<file path="config.mk">
export PLATFORM = asap7
export DESIGN_NAME = arbitro_ram_audio
export DESIGN_NICKNAME = d
export VERILOG_FILES = /design/src/rtl/arbitro_ram_pkg.sv /design/src/rtl/rr_grant3.sv /design/src/rtl/arbitro_ram_audio.sv
export SDC_FILE = /design/constraint.sdc
export NUM_CORES = 1
export LEC_CHECK = 0
export BUFFER_PORTS_ARGS = -buffer_cell BUFx3_ASAP7_75t_R
export CORE_ASPECT_RATIO = 0.5
export CORE_MARGIN = 1
export CORE_UTILIZATION = 28
export CORNER = BC
export CTS_CLUSTER_DIAMETER = 40
export DETAILED_ROUTE_END_ITERATION = 8
export PLACE_DENSITY = 0.58
export SYNTH_ARGS = -nofsm -noshare
export SYNTH_HDL_FRONTEND = slang
export SYNTH_SLANG_ARGS = --single-unit
</file>
<file path="constraint.sdc">
# times in ps, capacitances in fF
create_clock -name clk -period 560 [get_ports clk]
set_input_delay 112 -clock clk [delete_from_list [all_inputs] [get_ports clk]]
set_output_delay 112 -clock clk [all_outputs]
set_load 2 [all_outputs]
</file>
<file path="src/rtl/arbitro_ram_pkg.sv">
// Shared types and constants for the audio RAM read arbiter.
// Pure declarations: no latency or flow control of its own.
`timescale 1ns/1ps
package arbitro_ram_pkg;

  typedef enum logic [1:0] {
    IDLE  = 2'd0,
    SETUP = 2'd1,
    WAIT  = 2'd2,
    DONE  = 2'd3
  } state_t;

  localparam logic [1:0] REQ_MUSICA = 2'd0;
  localparam logic [1:0] REQ_EFECTO = 2'd1;
  localparam logic [1:0] REQ_NOTAS  = 2'd2;

  localparam int READ_WAIT_DEF = 6;

  // Round-robin successor over the three requesters: 0 -> 1 -> 2 -> 0.
  function automatic logic [1:0] next_idx(input logic [1:0] i);
    return (i >= REQ_NOTAS) ? REQ_MUSICA : i + 2'd1;
  endfunction

endpackage

</file>
<file path="src/rtl/rr_grant3.sv">
// Picks the first active request at or after ptr (0->1->2->0); combinational, zero latency.
// No backpressure: vld simply reports whether any request is present.
`timescale 1ns/1ps
module rr_grant3
  import arbitro_ram_pkg::*;
(
  input  logic [2:0] req,
  input  logic [1:0] ptr,
  output logic [1:0] gnt,
  output logic       vld
);

  logic [1:0] cand;
  logic       hit;

  always_comb begin
    gnt  = REQ_MUSICA;
    vld  = 1'b0;
    hit  = 1'b0;
    cand = (ptr > REQ_NOTAS) ? REQ_MUSICA : ptr;
    for (int i = 0; i < 3; i++) begin
      hit = (cand == REQ_MUSICA) ? req[0] :
            (cand == REQ_EFECTO) ? req[1] : req[2];
      if (!vld && hit) begin
        gnt = cand;
        vld = 1'b1;
      end
      cand = next_idx(cand);
    end
  end

endmodule

</file>
<file path="src/rtl/arbitro_ram_audio.sv">
// Round-robin arbiter running one async RAM read per grant; ack READ_WAIT+2 cycles after grant.
// Requesters hold req until ack; pausa blocks new grants only in IDLE, in-flight reads finish.
`timescale 1ns/1ps
module arbitro_ram_audio
  import arbitro_ram_pkg::*;
#(
  parameter int ADDR_W    = 26,
  parameter int DATA_W    = 16,
  parameter int READ_WAIT = READ_WAIT_DEF
) (
  input  logic              clk,
  input  logic              rst_n,
  input  logic              pausa,
  input  logic              req0,
  input  logic              req1,
  input  logic              req2,
  input  logic [ADDR_W-1:0] addr0,
  input  logic [ADDR_W-1:0] addr1,
  input  logic [ADDR_W-1:0] addr2,
  output logic              ack0,
  output logic              ack1,
  output logic              ack2,
  output logic [DATA_W-1:0] rdata,
  output logic [ADDR_W-1:0] ram_addr,
  output logic              ram_ce_n,
  output logic              ram_oe_n,
  output logic              ram_we_n,
  input  logic [DATA_W-1:0] ram_dq_i
);

  localparam logic [3:0] WAIT_LAST = 4'(READ_WAIT - 1);

  state_t            state, state_nxt;
  logic [3:0]        cnt;
  logic [1:0]        ptr;
  logic [1:0]        gnt;
  logic [1:0]        gnt_idx;
  logic              gnt_vld;
  logic              take;
  logic              rd_active;
  logic [ADDR_W-1:0] addr_sel;

  rr_grant3 u_rr (
    .req ({req2, req1, req0}),
    .ptr (ptr),
    .gnt (gnt_idx),
    .vld (gnt_vld)
  );

  assign take = (state == IDLE) && !pausa && gnt_vld;

  always_comb begin
    addr_sel = addr0;
    case (gnt_idx)
      REQ_EFECTO: addr_sel = addr1;
      REQ_NOTAS:  addr_sel = addr2;
      default:    addr_sel = addr0;
    endcase
  end

  always_ff @(posedge clk or negedge rst_n) begin
    if (!rst_n) state <= IDLE;
    else        state <= state_nxt;
  end

  always_comb begin
    state_nxt = state;
    case (state)
      IDLE:    if (take) state_nxt = SETUP;
      SETUP:   state_nxt = WAIT;
      WAIT:    if (cnt == WAIT_LAST) state_nxt = DONE;
      DONE:    state_nxt = IDLE;
      default: state_nxt = IDLE;
    endcase
  end

  // Pins decode straight from state so an async reset releases CE/OE immediately.
  always_comb begin
    rd_active = (state == SETUP) || (state == WAIT);
    ram_ce_n  = !rd_active;
    ram_oe_n  = !rd_active;
    ack0      = (state == DONE) && (gnt == REQ_MUSICA);
    ack1      = (state == DONE) && (gnt == REQ_EFECTO);
    ack2      = (state == DONE) && (gnt == REQ_NOTAS);
  end

  assign ram_we_n = 1'b1;

  always_ff @(posedge clk or negedge rst_n) begin
    if (!rst_n) begin
      cnt      <= '0;
      ptr      <= REQ_MUSICA;
      gnt      <= REQ_MUSICA;
      ram_addr <= '0;
      rdata    <= '0;
    end else begin
      case (state)
        IDLE: begin
          if (take) begin
            gnt      <= gnt_idx;
            ram_addr <= addr_sel;
          end
        end
        SETUP: cnt <= '0;
        WAIT: begin
          cnt <= cnt + 4'd1;
          if (cnt == WAIT_LAST) rdata <= ram_dq_i;
        end
        DONE: ptr <= next_idx(gnt);
        default: cnt <= '0;
      endcase
    end
  end

endmodule

</file>
======== Word-level counts from Yosys, hierarchy flattened ========
Cells that the tools add are included.
word-level totals
  register bits after elaboration ......... 52
  input bits .............................. 100
  output and inout port bits .............. 48
cells by class
  $add $sub $neg .......................... 4
  $lt $le $gt $ge ......................... 4
  equality and inequality tests ........... 13
  multiplexer cells ....................... 21
  reductions and logical operators ........ 21
operators with widths
  operator               number
  $pmux W26 S2           1
  $mux W2                9
  $eq A2 B1 Y1 const B   6
  $logic_not A2 Y1       5
  $mux W1                9
  $eq A2 B2 Y1 const B   4
  $pmux W2 S4            1
  $pmux W4 S2            1
  $logic_and A1 B1 Y1    7
  $add A2 B1 Y2 const B  3
  $ge A2 B2 Y1 const B   3
  $reduce_and A2 Y1      3
  $add A4 B1 Y4 const B  1
  $eq A4 B3 Y1 const B   1
  $logic_not A1 Y1       4
  $ne A2 B2 Y1 const B   2
  $gt A2 B2 Y1 const B   1
  $reduce_bool A2 Y1     1
  $logic_or A1 B1 Y1     1

======== Longest topological paths before layout ========
Gate-level depths: netlist of the first run.
  depth after elaboration ................. 15
  mapped depth ............................ 7

======== Modules after synthesis ========
Synthesis of the first run repeated with hierarchy kept, for this count alone.
unflattened totals
  cells, all modules ...................... 384
  area, all modules ....................... 63.321 um^2
modules (own cells, without submodules)
  module             instances  cells each  area each (um^2)  seq. area each (um^2)
  arbitro_ram_audio  1          375         62.461            19.712
  rr_grant3          1          9           0.860             0.000

======== Worst setup path after synthesis of the first run ========
OpenSTA, ideal clock, no wires.
  path kind ............................... in2reg
  start point ............................. input req0
  end point ............................... register ram_addr[0]
  library setup time ...................... 14.7 ps
  arrival time ............................ 224.7 ps
  data required time ...................... 545.3 ps
  setup slack ............................. 320.5 ps
  cell stages on the path ................. 6
  path buffers ............................ 2
  cells stage by stage .................... BUFx3 > INVx1 > OA21x2 > BUFx2 > OA211x2 > OA31x2
between the ends
  word-level cells in the longest chain between the ends .. 10
  elaborated cells between the ends (all ways) .. 18
  classes of those cells .................. eq/ne (2); mux (10); reduce/logical (6)
ends and longest elaborated chain
  item                                                      RTL line                  text
  start: declaration                                        arbitro_ram_audio.sv:14   input logic req0,
  $mux W1                                                   rr_grant3.sv:22           hit = (cand == REQ_MUSICA) ? req[0] :
  $mux W1                                                   rr_grant3.sv:24           if (!vld && hit) begin
  $logic_not A1 Y1                                          rr_grant3.sv:24
  $logic_and A1 B1 Y1                                       rr_grant3.sv:24
  $mux W1                                                   rr_grant3.sv:24
  $logic_not A1 Y1                                          rr_grant3.sv:24
  $logic_and A1 B1 Y1                                       rr_grant3.sv:24
  $mux W2 / $mux W1 (equally long branches)                 rr_grant3.sv:24
  $eq A2 B2 Y1 (tied with other cells)                      arbitro_ram_audio.sv:54   case (gnt_idx)
  $pmux W26 S2 / $reduce_and A2 Y1 (equally long branches)  n/a
  end signal: assignment                                    arbitro_ram_audio.sv:101  ram_addr <= addr_sel;
  end: declaration                                          arbitro_ram_audio.sv:24   output logic [ADDR_W-1:0] ram_addr,
Several ways; a longest one is shown, not always the timed one.
A chain may end at the register's enable or synchronous reset.

======== Final worst setup path of the first run ========
  start point ............................. register ptr[0]
  end point ............................... register ram_addr[24]
between the ends
  word-level cells in the longest chain between the ends .. 14
  elaborated cells between the ends (all ways) .. 35
  classes of those cells .................. add/sub (2); order compare (3); eq/ne (5); mux (16); reduce/logical (9)
ends and longest elaborated chain
  item                                                    RTL line                  text
  start: declaration                                      arbitro_ram_audio.sv:35   logic [1:0] ptr;
  start signal: assignment                                arbitro_ram_audio.sv:109  DONE: ptr <= next_idx(gnt);
  $gt A2 B2 Y1                                            rr_grant3.sv:20           cand = (ptr > REQ_NOTAS) ? REQ_MUSICA : ptr;
  $mux W2 *                                               rr_grant3.sv:20
  branches (longest 12 deep; another with $add A2 B1 Y2)  n/a
Mark *: on every way between the ends.

==> results of run 1 <==
-- cell type report --
class	instances	area, um^2
clock buffer	7	0.919
clock inverter	1	0.102
fill	967	123
inverter	55	2.46
multi-input combinational	253	30.3
sequential	52	19.7
tap	72	2.10
tie	53	2.32
timing repair buffer	146	12.8
-- cells by family after synthesis --
group | after synthesis | synth area share
compound gates | 161 | 0.391
xor+xnor | 2 | 0.00570
buf+inv | 97 | 0.109
flops | 52 | 0.351
other cells | 1 | 0.000778
simple gates | 90 | 0.143
-- final timing paths --
path	cells after the start	slack (ps)	endpoint
hold / removal	1	48	ptr[1]$_DFFE_PN0P_
setup reg to reg	4	182	ram_addr[24]$_DFFE_PN0P_
hold reg to reg	1	48	ptr[1]$_DFFE_PN0P_
min in group asynchronous	1	79	ram_addr[23]$_DFFE_PN0P_
max in group asynchronous	1	446	rdata[3]$_DFFE_PN0P_
setup / recovery	4	182	ram_addr[24]$_DFFE_PN0P_
-- through the flow --
step                 util  area (um^2)
detailed placement  0.359         69.7
floorplan               -         58.5
finish              0.364         70.7
global placement    0.359         69.7
global route        0.364         70.7
CTS                 0.364         70.7
-- sequential cells by signal (all words and copies together), names as in the netlist --
| register | flops |
|---|---|
| cnt | 4 |
| gnt | 2 |
| rdata | 16 |
| state | 2 |
| ptr | 2 |
| ram_addr | 26 |
-- layer usage --
metal,wire length [um],part of all wire,track usage,vias up
M1,-,-,-,1728
M2,582,0.38,0.154,2553
M3,698,0.45,0.130,346
M4,144,0.094,0.0246,111
M5,113,0.073,0.0306,0
M6,0,0,0,0
M7,0,0,0,-
-- where the power goes --
part           total (uW)  switching, uW  leakage [uW]  internal [uW]
clock network        91.2           48.0      0.000843           43.2
registers             321           72.9       0.00625            248
logic                 504            221        0.0300            283
-- layout by cell type (no fill, tap or decap), types with 2 or more instances in the layout --
| master | count |
|---|---|
| OAI22x1 | 2 |
| AND2x2 | 26 |
| AO221x1 | 26 |
| INVx1 | 53 |
| OR5x1 | 2 |
| TIEHIx1 | 53 |
| NOR2x1 | 2 |
| OA211x2 | 79 |
| BUFx3 | 146 |
| OR3x1 | 3 |
| XOR2x2 | 2 |
| NAND2x1 | 48 |
| DFFASRHQNx1 | 52 |
| AO32x1 | 3 |
| OR2x2 | 2 |
| BUFx4 | 5 |
| OA31x2 | 26 |
| AND3x1 | 4 |
| OAI21x1 | 3 |
| OA21x2 | 21 |
==> impl_metrics.env, run 1 <==
export IMPL_status="completed"
export IMPL_vias=4738
export IMPL_place_detailed_hpwl_um=1090
export IMPL_drv_cap=0
export IMPL_drt_pre_antenna_iters=4
export IMPL_leakage_uw=0.0371
export IMPL_hp_class="reg2reg"
export IMPL_final_hold_viol_count=0
export IMPL_grt_pass1_vias=4395
export IMPL_cp_arrival_ps=412
export IMPL_cp_startpoint="ptr[0]$_DFFE_PN0P_"
export IMPL_rsz0062_at_grt="no"
export IMPL_die_w_um=22.0
export IMPL_peakVddDrop_v=0.00328
export IMPL_skew_ps=3.22
export IMPL_critPathRequiredTime_ps=593
export IMPL_die_height_um=12.0
export IMPL_worstMarginPinSlew_ps=214
export IMPL_core_area_um2=194
export IMPL_instances_no_fill=639
export IMPL_synth_most_common_cell="OA211x2"
export IMPL_synth_common_cells="OA211x2 (79), INVx1 (53), DFFASRHQNx1 (52)"
export IMPL_synth_cell_types=27
export IMPL_critPathLaunchType="register"
export IMPL_cts_root_buf="BUFx4"
export IMPL_yosysSeqAreaShare=0.351
export IMPL_ys_top_cells_by_area="DFFASRHQNx1 (35%), OA211x2 (16%), OA31x2 (10%), NAND2x1 (7.5%), AO221x1 (6.7%)"
export IMPL_wl_per_cell_um=2.41
export IMPL_cts_hold_buf=0
export IMPL_powerDensity_mw_per_mm2=12900
export IMPL_gp_congestion=0.547
export IMPL_endpoint_kind="register"
export IMPL_routed_via_density=7.41
export IMPL_cts_resized=0
export IMPL_r2r_start="ptr[0]$_DFFE_PN0P_"
export IMPL_layout_drive_gt1_share=0.554
export IMPL_yosysWarningCount=1
export IMPL_synthArstFlopShare=1.00
export IMPL_crit_buf_inv=1
export IMPL_ys_flop_type="DFFASRHQNx1"
export IMPL_max_stage_delay_ps=103
export IMPL_path_class="reg2reg"
export IMPL_clock_path_buffers=2
export IMPL_cp_slowest_cell="INVx1"
export IMPL_globalRoute_totalOverflow=0
export IMPL_grt_max_degree=58
export IMPL_power_total_uw=916
export IMPL_hold_worst_slack_ps=47.7
export IMPL_dieArea_um2=265
export IMPL_wl_um=1540
export IMPL_hp_start="gnt[0]$_DFFE_PN0P_"
export IMPL_nNetsFinal=666
export IMPL_htreeDepth=2
export IMPL_relSlewSlack=0.330
export IMPL_ys_ff_latch=52
export IMPL_post_route_period_util=0.676
export IMPL_finalSetupViolCount=0
export IMPL_crit_fanout=29
export IMPL_drtAntennaViolNets=0
export IMPL_yosysTopAreaCell="DFFASRHQNx1"
export IMPL_cp_top_family="buffers and inverters"
export IMPL_synth_area_um2=56.2
export IMPL_clk_pin_slew_ps=23
export IMPL_drv_slew=0
export IMPL_setup_slack_ps=182
export IMPL_post_cts_setup_buffers=0
export IMPL_clock_sinks=52
export IMPL_timing_setup_tns_ps=0
export IMPL_grt_pass1_wl_um=2340
export IMPL_crit_chain="INVx1 > AND3x1 > OA211x2 > OA31x2"
export IMPL_top_level_ports=148
export IMPL_clk_latency_ps=45
export IMPL_cts_buffers=5
export IMPL_synth_cells=403
export IMPL_route_detailed_drc=0
export IMPL_gr_usage_all_layers=0.0690
export IMPL_dp_cells=631
export IMPL_maxClockFrequency_mhz=2640
export IMPL_syn_to_final_growth_pct=25.8
export IMPL_synth_avg_cell_area_um2=0.140
export IMPL_n_antenna_cell=0
export IMPL_layout_min_cycle_time_ps=378
export IMPL_start_util=0.290
export IMPL_port_buffers=146
export IMPL_drtIter0Drc=191
export IMPL_synth_top_area_share=0.351
export IMPL_rows=36
export IMPL_cts_tree="built"
export IMPL_preCtsSetupSlack_ps=198
Note: power is estimated with default switching activity, not from simulation.
==> inputs of run 2 (changes only) <==
Clock period 560 ps to 390 ps, I/O delays scaled along.
==> impl_metrics.env, run 2 (same netlist as run 1, synthesis figures left out) <==
export IMPL_final_hold_viol_count=0
export IMPL_multi_input_area_um2=30.3
export IMPL_top_level_ports=148
export IMPL_maxClockFrequency_mhz=3650
export IMPL_core_area_um2=194
export IMPL_largest_reg_flops=26
export IMPL_start_util=0.290
export IMPL_n_antenna_cell=0
export IMPL_vias=4747
export IMPL_post_cts_setup_buffers=0
export IMPL_gp_congestion=0.563
export IMPL_status="completed"
export IMPL_gr_usage_all_layers=0.0706
export IMPL_top_regs="ram_addr (26), rdata (16), cnt (4)"
export IMPL_grt_pass1_wl_um=2390
export IMPL_drv_slew=0
export IMPL_cp_depth=3
export IMPL_crit_buf_inv=1
export IMPL_max_stage_delay_ps=75
export IMPL_worstMarginPinSlew_ps=155
export IMPL_die_height_um=12.0
export IMPL_cts_root_buf="BUFx4"
export IMPL_final_cell_mix="BUFx3 (149), OA211x2 (79), INVx1 (53), TIEHIx1 (53), DFFASRHQNx1 (52)"
export IMPL_htreeDepth=2
export IMPL_critPathLaunchType="register"
export IMPL_power_total_uw=1300
export IMPL_final_core_util=0.366
export IMPL_rows=36
export IMPL_globalRoute_totalOverflow=0
export IMPL_crit_chain="NOR2x1 > AND3x1 > BUFx3"
export IMPL_nFillCells=994
export IMPL_cts_buffers=5
export IMPL_peakVddDrop_v=0.00357
export IMPL_drtIter0Drc=163
export IMPL_route_detailed_drc=0
export IMPL_final_common_cell="BUFx3"
export IMPL_grt_pass1_vias=4384
export IMPL_path_class="reg2out"
export IMPL_drv_cap=0
export IMPL_clock_sinks=52
export IMPL_routed_via_density=7.38
export IMPL_critPathRequiredTime_ps=312
export IMPL_leakage_uw=0.0375
export IMPL_cts_resized=0
export IMPL_wl_m2_um=601
export IMPL_port_buffers=146
export IMPL_syn_to_final_growth_pct=26.3
export IMPL_place_detailed_hpwl_um=1120
export IMPL_timing_setup_tns_ps=0
export IMPL_finalSetupViolCount=0
export IMPL_preCtsSetupSlack_ps=102
export IMPL_wl_per_cell_um=2.44
export IMPL_crit_fanout=9
export IMPL_drt_pre_antenna_iters=4
export IMPL_wl_m4_um=157
export IMPL_layout_min_cycle_time_ps=274
export IMPL_r2r_setup_slack_ps=132
export IMPL_clk_pin_slew_ps=23
export IMPL_nNetsFinal=670
export IMPL_cts_tree="built"
export IMPL_cp_slowest_cell="DFFASRHQNx1"
export IMPL_cp_top_family="flip-flops"
export IMPL_cp_arrival_ps=196
export IMPL_rsz0062_at_grt="no"
export IMPL_drtAntennaViolNets=0
export IMPL_r2r_start="state[0]$_DFFE_PN0P_"
export IMPL_relSlewSlack=0.514
export IMPL_wl_um=1570
export IMPL_regArea_um2=19.7
export IMPL_largest_register="ram_addr"
export IMPL_clock_path_buffers=2
export IMPL_r2r_end="ram_addr[19]$_DFFE_PN0P_"
export IMPL_clk_latency_ps=44
export IMPL_skew_ps=2.58
export IMPL_cts_hold_buf=0
export IMPL_setup_slack_ps=116
export IMPL_worst_r2r_path_depth=5
export IMPL_dieArea_um2=265
export IMPL_endpoint_kind="primary output"
export IMPL_powerDensity_mw_per_mm2=18400
export IMPL_post_route_period_util=0.702
export IMPL_grt_max_degree=53
export IMPL_die_w_um=22.0
export IMPL_m3_wirelength_um=706
export IMPL_hp_class="in2async"
export IMPL_layout_drive_gt1_share=0.557
-- run 2: cell count changes in the layout (fill, tap and decap cells not counted), sizes merged --
cell	previous run	this run
BUF	153	157
-- run 2: through the flow --
stage          hold slack [ps]  instance area (um^2)  instances
2_1_floorplan             44.7                  58.5        455
3_3_place_gp              47.5                  70.1        635
3_5_place_dp              48.0                  70.1        635
4_1_cts                   42.2                  71.0        643
5_1_grt                   40.9                  71.0        643
6_report                  43.1                  71.0        643
-- run 2: worst max-delay path by stage --
stage,startpoint,to
global placement,req2,ram_addr[19]$_DFFE_PN0P_
global route,state[0]$_DFFE_PN0P_,ack0
CTS,state[0]$_DFFE_PN0P_,ack0
floorplan,req0,ram_addr[0]$_DFFE_PN0P_
detailed placement,req2,ram_addr[17]$_DFFE_PN0P_
finish,state[0]$_DFFE_PN0P_,ack0
-- run 2: worst reg2reg max path: stages, from the launching register on --
cell         delay [ps]
DFFASRHQNx1          75
INVx4                17
OR4x2                61
BUFx6f               39
AO221x1              46
OA31x2               18
-- run 2: routing by layer --
metal	up-vias	part of all wire	GRT usage
M7	-	0	0
M4	117	0.10	0.0234
M3	367	0.45	0.133
M2	2527	0.38	0.162
M1	1736	-	-
M5	0	0.069	0.0286
M6	0	0	0
-- run 2: power breakdown --
group	internal [uW]	switching [uW]	total (uW)
clock network	53.0	67.0	120
registers	356	95.7	452
logic	402	329	732
total	812	492	1300
-- run 2: final cells by class --
type                       count  share of cell area
inverter                      55              0.0347
tie                           53              0.0326
clock inverter                 1             0.00103
clock buffer                   7              0.0115
multi-input combinational    253               0.427
tap                           72              0.0296
timing repair buffer         150               0.186
sequential                    52               0.278
